[src/rtl/spm_bus_arbiter.sv]
// N-master arbiter for the single-ported scratch-pad memory data port: per-cycle fixed or
// round-robin arbitration, bus lock, force mode and in-order read-return routing.
module spm_bus_arbiter #(
    parameter  int NUM_MASTERS = 3,
    parameter  int ADDR_WIDTH  = 30,
    parameter  int DATA_WIDTH  = 32,
    parameter  int MEM_LATENCY = 1,
    parameter  int RR_MODE     = 1,
    localparam int IDX_W       = $clog2(NUM_MASTERS)
) (
    input  logic                              clk,
    input  logic                              reset,
    input  logic                              force_en,
    input  logic [IDX_W-1:0]                  force_sel,
    input  logic [NUM_MASTERS-1:0]            req,
    input  logic [NUM_MASTERS-1:0]            lock,
    input  logic [NUM_MASTERS-1:0]            rw,
    input  logic [NUM_MASTERS*ADDR_WIDTH-1:0] addr,
    input  logic [NUM_MASTERS*DATA_WIDTH-1:0] wr_data,
    output logic [NUM_MASTERS-1:0]            gnt,
    output logic [NUM_MASTERS-1:0]            rd_valid,
    output logic [DATA_WIDTH-1:0]             rd_data,
    output logic                              mem_as_,
    output logic                              mem_rw,
    output logic [ADDR_WIDTH-1:0]             mem_addr,
    output logic [DATA_WIDTH-1:0]             mem_wr_data,
    input  logic [DATA_WIDTH-1:0]             mem_rd_data
);

    typedef logic [IDX_W-1:0] idx_t;

    typedef struct packed {
        logic vld;
        idx_t idx;
    } ret_t;

    idx_t                  rr_ptr_q, rr_ptr_d;
    logic                  lock_vld_q, lock_vld_d;
    idx_t                  lock_idx_q, lock_idx_d;
    logic                  force_q;
    ret_t                  pipe_q [MEM_LATENCY];
    ret_t                  pipe_d [MEM_LATENCY];
    logic [DATA_WIDTH-1:0] rd_hold_q, rd_hold_d;

    logic                   owner_req;
    logic                   any_vld, at_ptr_vld;
    idx_t                   any_idx, at_ptr_idx;
    logic                   win_vld, win_by_lock;
    idx_t                   win_idx;
    logic [NUM_MASTERS-1:0] win_oh;
    ret_t                   ret_out;

    // Winner selection; reset suppresses every grant in the cycle it is high.
    always_comb begin
        // NOTE: every always_comb output gets a default first so no path can infer a latch.
        owner_req   = 1'b0;
        any_vld     = 1'b0;
        any_idx     = '0;
        at_ptr_vld  = 1'b0;
        at_ptr_idx  = '0;
        win_vld     = 1'b0;
        win_idx     = '0;
        win_by_lock = 1'b0;
        for (int i = NUM_MASTERS - 1; i >= 0; i--) begin
            if (lock_vld_q && lock_idx_q == idx_t'(i) && req[i]) owner_req = 1'b1;
            if (req[i]) begin
                any_vld = 1'b1;
                any_idx = idx_t'(i);
            end
            if (req[i] && idx_t'(i) >= rr_ptr_q) begin
                at_ptr_vld = 1'b1;
                at_ptr_idx = idx_t'(i);
            end
        end
        if (!reset) begin
            if (force_en) begin
                for (int i = 0; i < NUM_MASTERS; i++) begin
                    if (force_sel == idx_t'(i) && req[i]) begin
                        win_vld = 1'b1;
                        win_idx = idx_t'(i);
                    end
                end
            end else if (owner_req) begin
                win_vld     = 1'b1;
                win_idx     = lock_idx_q;
                win_by_lock = 1'b1;
            end else if (RR_MODE == 0 || !at_ptr_vld) begin
                win_vld = any_vld;
                win_idx = any_idx;
            end else begin
                win_vld = 1'b1;
                win_idx = at_ptr_idx;
            end
        end
        for (int i = 0; i < NUM_MASTERS; i++) begin
            win_oh[i] = win_vld && win_idx == idx_t'(i);
        end
    end

    always_comb begin
        gnt         = win_oh;
        mem_as_     = ~win_vld;
        mem_rw      = 1'b1;
        mem_addr    = '0;
        mem_wr_data = '0;
        for (int i = 0; i < NUM_MASTERS; i++) begin
            if (win_oh[i]) begin
                mem_rw      = rw[i];
                mem_addr    = addr[i*ADDR_WIDTH +: ADDR_WIDTH];
                mem_wr_data = wr_data[i*DATA_WIDTH +: DATA_WIDTH];
            end
        end
    end

    // Force mode freezes pointer and lock; a locked re-grant keeps the pointer where it is.
    always_comb begin
        rr_ptr_d   = rr_ptr_q;
        lock_vld_d = lock_vld_q;
        lock_idx_d = lock_idx_q;
        if (force_en) begin
            if (!force_q) lock_vld_d = 1'b0;
        end else if (win_vld) begin
            if (!win_by_lock) begin
                rr_ptr_d = (win_idx == idx_t'(NUM_MASTERS - 1)) ? '0 : idx_t'(win_idx + 1'b1);
            end
            lock_vld_d = |(win_oh & lock);
            lock_idx_d = win_idx;
        end else begin
            lock_vld_d = 1'b0;
        end
    end

    always_comb begin
        pipe_d[0].vld = win_vld && |(win_oh & rw);
        pipe_d[0].idx = win_idx;
        for (int k = 1; k < MEM_LATENCY; k++) begin
            pipe_d[k] = pipe_q[k-1];
        end
    end

    assign ret_out = pipe_q[MEM_LATENCY-1];

    // Return data is passed straight through in the strobe cycle and held afterwards.
    always_comb begin
        rd_valid  = '0;
        rd_hold_d = ret_out.vld ? mem_rd_data : rd_hold_q;
        rd_data   = '0;
        for (int i = 0; i < NUM_MASTERS; i++) begin
            rd_valid[i] = !reset && ret_out.vld && ret_out.idx == idx_t'(i);
        end
        if (!reset) rd_data = ret_out.vld ? mem_rd_data : rd_hold_q;
    end

    always_ff @(posedge clk) begin
        // NOTE: sequential state uses non-blocking assignments so every register samples pre-edge values.
        if (reset) begin
            rr_ptr_q   <= '0;
            lock_vld_q <= 1'b0;
            lock_idx_q <= '0;
            force_q    <= 1'b0;
            rd_hold_q  <= '0;
            // NOTE: the return pipeline is reset on purpose; a stale valid bit would fake a read return.
            for (int k = 0; k < MEM_LATENCY; k++) begin
                pipe_q[k] <= '0;
            end
        end else begin
            rr_ptr_q   <= rr_ptr_d;
            lock_vld_q <= lock_vld_d;
            lock_idx_q <= lock_idx_d;
            force_q    <= force_en;
            rd_hold_q  <= rd_hold_d;
            for (int k = 0; k < MEM_LATENCY; k++) begin
                pipe_q[k] <= pipe_d[k];
            end
        end
    end

endmodule

[config.mk]
export PLATFORM = asap7
export DESIGN_NAME = spm_bus_arbiter
export DESIGN_NICKNAME = d
export VERILOG_FILES = /design/src/rtl/spm_bus_arbiter.sv
export SDC_FILE = /design/constraint.sdc
export NUM_CORES = 1
export LEC_CHECK = 0
export BUFFER_PORTS_ARGS = -buffer_cell BUFx3_ASAP7_75t_R
export CAP_MARGIN = 20
export CELL_PAD_IN_SITES_DETAIL_PLACEMENT = 2
export CELL_PAD_IN_SITES_GLOBAL_PLACEMENT = 2
export CORE_UTILIZATION = 21
export CORNER = WC
export CTS_BUF_LIST = BUFx4_ASAP7_75t_R BUFx8_ASAP7_75t_R
export CTS_CLUSTER_SIZE = 28
export DETAILED_ROUTE_END_ITERATION = 10
export GPL_TIMING_DRIVEN = 0
export PLACE_DENSITY_LB_ADDON = 0.3
export SLEW_MARGIN = 10
export SYNTH_ARGS = -nofsm -noshare
export SYNTH_HDL_FRONTEND = slang
export SYNTH_SLANG_ARGS = --single-unit
export TNS_END_PERCENT = 50
[constraint.sdc]
# times in ps, capacitances in fF
create_clock -name clk -period 380 [get_ports clk]
set_input_delay 19 -clock clk [delete_from_list [all_inputs] [get_ports clk]]
set_output_delay 19 -clock clk [all_outputs]
set_load 10 [all_outputs]
==> results.md, run 1 <==
STA:
- The setup clock skew after layout is 4.67 ps.
- Setup repair after global routing could not meet its margin everywhere.
- Subtracting the final worst setup slack from the clock period gives 574 ps.
- The post-layout worst setup margin is -194 ps.
- For the pin with the worst max-slew slack, the measured transition is between 100 and 150 ps.
- The setup TNS after final layout is -13672 ps.
- The number of pins with negative max-slew slack in the final report was 0.
- The number of endpoints with negative hold slack in the final report is 0.
- The highest attainable clock frequency is 1.74 GHz.
- The count of endpoints failing setup in the final report is between 100 and 150.
- After layout, the worst path uses 151% of the clock period.
- Headroom to the max-slew limit came out at 55.5%.

Cells and area:
- The number of antenna cells inserted is 0.
- The library cells used most frequently in the layout, excluding fill and tap cells, are BUFx3, BUFx6f, AO21x1, AND3x1, OA21x2.
- In the final layout, the share of cells above drive strength 1 is between 60% and 70%.
- From synthesis to final layout, the design area changed by 84.6%.
- Leaving out fill and tap cells, the most frequent cell in the layout is BUFx3.
- The final layout contains 1139 nets.

Setup path:
- The worst setup path is launched from a register.
- Walking the worst path, the cells encountered are AND2x2, AO21x2, AO211x2, AO21x2, BUFx12f, BUFx6f, AO32x1, OA21x2, BUFx6f.
- In this run the worst path has a maximum fanout of 8.
- The largest individual stage delay along the critical path comes from the cell DFFHQNx1.
- The required arrival time at the worst endpoint is 361 ps.
- The total buffers and inverters traversed by the critical path is 3.
- The delay of the slowest cell on the worst path is 100 ps.
- The category of cells accounting for the largest share of critical-path delay is compound AO/OA/AOI/OAI gates.
- The endpoint kind of the worst setup timing path is a primary output.
- The type of the worst setup path is register to primary output.
- Data on the critical path arrives at its endpoint at 555 ps.

Global route:
- The via count of the first global-routing pass is 7325.
- The wire length of the first global-routing pass is 4.19 mm.
- For this run the aggregate overflow at the end of global routing stands at 0.
- The maximum number of pins on one net before global-route repair is 13.
- Across every metal layer, demand over resource in global routing totals 9.69%.

Detailed routing:
- The via count normalized by instance count is 6.90.
- The routed wire length is 2.88 mm.
- The pre-antenna-repair detailed-routing pass consisted of 4 iterations.
- The M3 layer wire length in the routed design is between 1 and 1.5 mm.
- After detailed routing, the average wire length per cell comes to between 2 and 3 µm.
- Summed over all nets, wire length on M4 after detailed routing comes to between 300 and 400 µm.
- The total routed wire length on the M2 layer is 1.04 mm.
- The DRC violation count after routing is 0.
- After the first detailed-routing iteration, the DRC count stood at 111.
- The routed layout has 7105 vias.
- In this run the remaining antenna-violating nets after routing total 0.

Flow run:
- The count of maximum capacitance violations is 0.

Die:
- The die is 18.6 µm tall.
- The area of the core region is between 200 and 300 µm².
- The count of boundary I/O pins is between 300 and 400.
- The die is 18.6 µm wide.
- The cell row count is between 60 and 70.
- The initial core utilization is a little over a fifth.
- The full die area is 344 µm².

Yosys:
- Of the total synthesized cell area, the portion taken by AND, OR, NAND and NOR gates is 20.1%.
- The number of distinct library cells after synthesis is 28.
- The warning count from the yosys run is 1.
- Summing the sequential cell areas from Yosys gives 20.8% of the chip area.
- The synthesized design spends more area on one cell type than any other, namely DFFHQNx1.
- In the synthesized netlist, the number of instances is ~530.
- The post-synthesis adder-cell area fraction is 0%.
- By area the synthesized netlist is led by DFFHQNx1, AO32x1, OA21x2.
- Summing the areas of all xor and xnor instances in the mapped netlist gives 0% of the synthesized area.
- The share of the synthesized area in the top cell type is 20.8%.
- The area of the mapped netlist is 57.6 µm².
- The synthesized net count is 764.
- The compound-gate portion of the synthesized area is 44.9%.
- The register bit count reported by yosys is slightly above 40.
- In this run the mean area of a mapped cell was 0.108 µm².
- By area, the combinational part of the netlist is dominated by compound AO/OA/AOI/OAI gates.

Clocking:
- The CTS H-tree depth is 2.
- The number of clock buffers inserted by TritonCTS is 5.
- For this design, the sink count on the clock tree is 41.
- After clock tree synthesis, the clock-pin slew on the worst setup and hold paths is between 30 and 40 ps.
- The clock passes through at most 2 buffers.
- The clock tree from TritonCTS is done.
- The clock latency on the worst-skew pair is 83 ps.
- The clock root buffer is BUFx4.

Pwr:
- Summed over all cells, the static leakage comes to 1.83 µW.
- In this run the power density over the cells is 5300 mW/mm².
- The worst-case IR drop observed on VDD is 0.00354 V.
- The total power consumption of the routed design is 563 µW.

Outcome:
- The flow ran to the end, but the final reports show violations.
- The final reports fail on negative setup slack.

Placed design:
- The routability-driven placement congestion ratio is around 0.56.
- The pre-CTS setup slack is -132 ps.
- The post-detailed-placement half-perimeter wirelength is 2.21 mm.
- The count of buffers added on input and output ports is 332.

Worst hold path:
- The min-delay analysis places its worst path in the category input pin to register.
## logic make-up after synthesis
| logic type | after synthesis |
|---|---|
| AOI/OAI and AO/OA | 245 |
| DFF | 41 |
| and+or+nand+nor | 131 |
| buffers and inverters | 115 |
## cells in the mapped netlist (all sizes together)
master  count
AND2       11
AND3       66
AND4        2
AND5        1
AO21       74
AO211       1
AO221       5
AO32       62
AOI21       1
AOI22       2
BUF        98
DFFHQN     41
INV        17
NAND2      37
NOR2        7
OA21       64
OA211      33
OAI21       3
OR2         2
OR3         2
OR4         2
OR5         1
## layer usage
| layer | up-vias | global-route usage, % |
|---|---|---|
| M1 | 2726 | - |
| M2 | 3700 | 19.5 |
| M3 | 477 | 16.7 |
| M4 | 198 | 6.15 |
| M5 | 4 | 6.03 |
| M6 | 0 | 0 |
| M7 | - | 0 |
## through the flow
step / cells / area [µm²] / hold slack (ps) / util (%)
CTS: 1026 / 102 / 0.621 / 37.5
detailed placement: 986 / 90.5 / 48.5 / 33.2
finish: 1029 / 106 / 4.72 / 39.1
global placement: 986 / 90.5 / 48.5 / 33.2
global route: 1029 / 106 / 2.22 / 39.1
floorplan: 532 / 57.9 / 10.3 / -
## cell type report
type | count | area (µm²)
sequential | 41 | 12.0
buffer | 98 | 12.2
clock buffer | 6 | 0.685
timing repair buffer | 368 | 39.3
multi-input combinational | 376 | 37.7
inverter | 17 | 0.831
tap | 122 | 3.56
fill | 1695 | 166
clock inverter | 1 | 0.0875
## worst reg2reg max path, delay by kind of cell, from the launching register on
family / cells / stage delay (ps)
buffers and inverters: 6 / 144
AND/OR/NAND/NOR: 1 / 43
AO/OA/AOI/OAI: 5 / 212
flip-flops: 1 / 100
## power by group
group	leakage [µW]	switching, µW	internal, µW	total, µW
logic	1.70	194	187	383
clock network	0.0130	34.9	26.7	61.6
registers	0.112	4.32	114	118
total	1.83	233	328	563
## worst paths after layout
path / from / to / slack (ps) / cells after the start
max reg2reg: lock_idx_q[0]$_SDFFE_PP0P_ / lock_vld_q$_SDFFE_PP0P_ / -134 / 12
max: lock_idx_q[0]$_SDFFE_PP0P_ / mem_wr_data[8] / -194 / 9
min: rw[0] / pipe_q[0][2]$_SDFF_PP0_ / 5 / 3
min reg2reg: lock_idx_q[1]$_SDFFE_PP0P_ / lock_idx_q[1]$_SDFFE_PP0P_ / 114 / 2
## repair_timing
action	4_1_cts	5_1_grt
endpoints found under the setup margin	109	109
pin swaps	26	10
setup buffers	18	2
gates cloned	5	0
endpoints found under the hold margin	8	1
gates resized for setup	261	94
hold buffers	10	1
## state kept, by name, indices dropped and copies added, names as in the netlist
register,cells
rd_hold_q,32
rr_ptr_q,2
lock_vld_q,1
pipe_q,3
lock_idx_q,2
force_q,1
No activity file was read; power rests on OpenSTA's default activity.
==> inputs of run 2 (changes only) <==
--- a/config.mk
+++ b/config.mk
@@ -9,9 +9,9 @@
 export CAP_MARGIN = 20
 export CELL_PAD_IN_SITES_DETAIL_PLACEMENT = 2
 export CELL_PAD_IN_SITES_GLOBAL_PLACEMENT = 2
-export CORE_UTILIZATION = 21
+export CORE_MARGIN = 0.75
+export CORE_UTILIZATION = 20
 export CORNER = WC
-export CTS_BUF_LIST = BUFx4_ASAP7_75t_R BUFx8_ASAP7_75t_R
 export CTS_CLUSTER_SIZE = 28
 export DETAILED_ROUTE_END_ITERATION = 10
 export GPL_TIMING_DRIVEN = 0
==> results.md, run 2 (synthesis results as in run 1) <==
Global route:
- After global routing the overflow that remains totals 0.
- The total routing usage reported by global routing is a little under a tenth.
- The first global-routing pass estimated 4.09 mm of wire.
- The maximum number of pins on one net before global-route repair is 13.
- The via count of the first global-routing pass is 7277.

Setup path:
- STA puts the critical path data required time at ~360 ps.
- The capturing instance or port of the critical path is mem_wr_data[22].
- In this run the worst path has a maximum fanout of 10.
- The slowest stage of the critical path is the DFFHQNx1 cell.
- In this design, the stage delay of the slowest critical-path cell is 107 ps.
- The startpoint identified for the worst register-to-register timing path is lock_idx_q[0]$_SDFFE_PP0P_.
- The path depth of the worst reg2reg path is 10.
- The worst setup path is of the register to primary output kind.
- The reg2reg setup slack is -109 ps.
- Data arrives at the worst endpoint at 569 ps.
- The worst setup path is launched from a register.
- The signal on the critical path passes through AND2x2, AO21x2, AO211x2, AO21x2, BUFx12f, BUFx12f, AO32x1, OA21x2, BUFx6f.
- In this run the worst setup path begins at lock_idx_q[0]$_SDFFE_PP0P_.
- The end of the worst register-to-register path is rr_ptr_q[0]$_SDFFE_PP0P_.
- The worst setup path is captured at a primary output.

Detailed routing:
- The total vias in the final route is between 7000 and 8000.
- The routed wire length is 2.81 mm.
- In the routed layout, each cell is associated on average with a via count of between 6 and 7.
- For this run, the detailed router's first-pass iteration total came to 4.
- The count of nets left with antenna violations once routing finished came out at 0.
- After the first detailed-routing iteration, the DRC count stood at 176.
- The DRC violation count after routing is 0.
- The mean routed wirelength per cell is 2.73 µm.

Outcome:
- The checks that failed: negative setup slack.
- The run finished, with violations left.

STA:
- The number of pins with negative max-slew slack in the final report is 0.
- Setup repair after global routing could not meet its margin everywhere.
- At the pin with the least slew margin, the transition time is 128 ps.
- The final cycle utilization of the critical path is 155%.
- Timing would allow up to 1.70 GHz.
- The post-layout worst setup margin is -208 ps.
- The setup clock skew after layout is about 4.3 ps.
- The number of endpoints with negative hold slack in the final report is 0.
- Setup violations remaining at the end of the flow were counted as 104.
- The worst pin sits at a relative slew slack of 60.1%.
- After layout, the minimum clock period comes to 588 ps.

Flow run:
- The tool flagged a number of max-cap violations equal to 0.

Cells and area:
- The ratio of cells with drive above 1 in the final layout is 65.7%.
- The flip-flop count of the largest register, all copies and words added is 32.
- The register bank with the most flops is rd_hold_q.
- The number of antenna cells inserted is 0.
- In the layout the commonest cells are BUFx3, BUFx2, BUFx6f, AO21x1, AND3x1.
- In the final layout, the registers with the most flip-flops are rd_hold_q x32, pipe_q x3.
- Relative to the synthesized area, the layout overhead comes to 76.1%.
- The net count of the finished layout is around 1100.
- The most common cell after layout, fill and taps aside is BUFx3.

Clocking:
- The clock tree from TritonCTS is done.
- Counting the buffers created by CTS gives 5.
- Clock-pin slew was measured on the worst setup and hold paths at between 30 and 40 ps.
- The number of buffers on the longest clock path is 2.
- The clock root buffer is BUFx4.
- The clock latency on the worst-skew pair is 81 ps.
- The CTS H-tree depth is 2.
- The clock sink total is 41.

Pwr:
- Overall power consumption after layout is estimated at about 540 µW.
- For this design the static power due to leakage is about 1.6 µW.
- The power density of the placed cells is ~5300 mW/mm².
- The peak supply drop is 0.00217 V.

Die:
- Measured along the y axis, the die boundary spans 18.5 µm.
- The floorplan step defined a die boundary enclosing around 340 µm².
- The x dimension of the die is 18.5 µm.
- The initial core utilization is between 20% and 30%.
- In this run the count of I/O pins placed on the die edge is around 330.
- The area of the core region is 284 µm².
- After floorplanning, the core was divided into 62 placement rows.

Placed design:
- The pre-CTS setup slack is -131 ps.
- At the end of routability-driven placement, the weighted congestion stood at roughly 0.58.
- Input and output buffers added on the ports amount to ~330.
- The HPWL after detailed placement is 2.21 mm.

Worst hold path:
- The type of the most critical hold path is input pin to register.
-- run 2: what timing repair did --
item / in CTS / in global routing
resized for setup: 166 / 50
hold buffers: 11 / 1
setup endpoints to repair: 110 / 110
setup buffers: 7 / 15
pin swaps: 8 / 14
endpoints found under the hold margin: 8 / 1
cloned: 2 / 1
-- run 2: final cells by class --
type,instances,area [µm²]
Clock inverter,1,0.0729
Inverter,17,0.860
Sequential cell,41,12.0
Tap cell,124,3.62
Fill cell,1752,182
Timing Repair Buffer,369,36.8
Multi-Input combinational cell,376,37.7
Buffer,98,9.68
Clock buffer,6,0.714
-- run 2: worst max-delay path: cells and delay by family (launching register included) --
family	cells	cell delay, ps
AO/OA/AOI/OAI	5	219
buffers and inverters	3	110
flip-flops	1	107
AND/OR/NAND/NOR	1	45
-- run 2: metal layers --
layer / wire, µm / global-route usage [%] / vias to the layer above / part of all wire [%]
M5: 274 / 5.45 / 4 / 9.7
M4: 349 / 6.23 / 224 / 12
M3: 1170 / 17.1 / 492 / 42
M2: 1020 / 18.8 / 3676 / 36
M6: 0 / 0 / 0 / 0
M7: 0 / 0 / - / 0
M1: - / - / 2728 / -
-- run 2: per-stage QoR --
stage               cell area, µm²  util [%]  TNS, ps  hold slack [ps]  std cells
global route                   101      35.7   -16494             2.86       1032
global placement              90.5      31.9    -9124             48.7        988
floorplan                     57.9         -    -4867             10.3        532
finish                         101      35.7   -14620             6.11       1032
detailed placement            90.5      31.9    -8952             49.4        988
CTS                           98.0      34.5   -14831            0.686       1015
-- run 2: how the worst min path moves through the flow --
stage,startpoint,to,slack [ps],depth (start not counted)
after CTS,rw[0],pipe_q[0][2]$_SDFF_PP0_,0.7,3
after global placement,reset,lock_idx_q[1]$_SDFFE_PP0P_,49,2
after floorplan,reset,lock_idx_q[1]$_SDFFE_PP0P_,10,1
final,rw[2],pipe_q[0][2]$_SDFF_PP0_,6,3
after detailed placement,reset,lock_idx_q[1]$_SDFFE_PP0P_,49,2
after global routing,rw[2],pipe_q[0][2]$_SDFF_PP0_,3,3
-- run 2: power breakdown --
part	switching, µW	internal, µW	leakage (µW)	total (µW)
registers	4.50	114	0.112	119
clock network	33.5	28.2	0.0136	61.7
logic	190	167	1.49	358
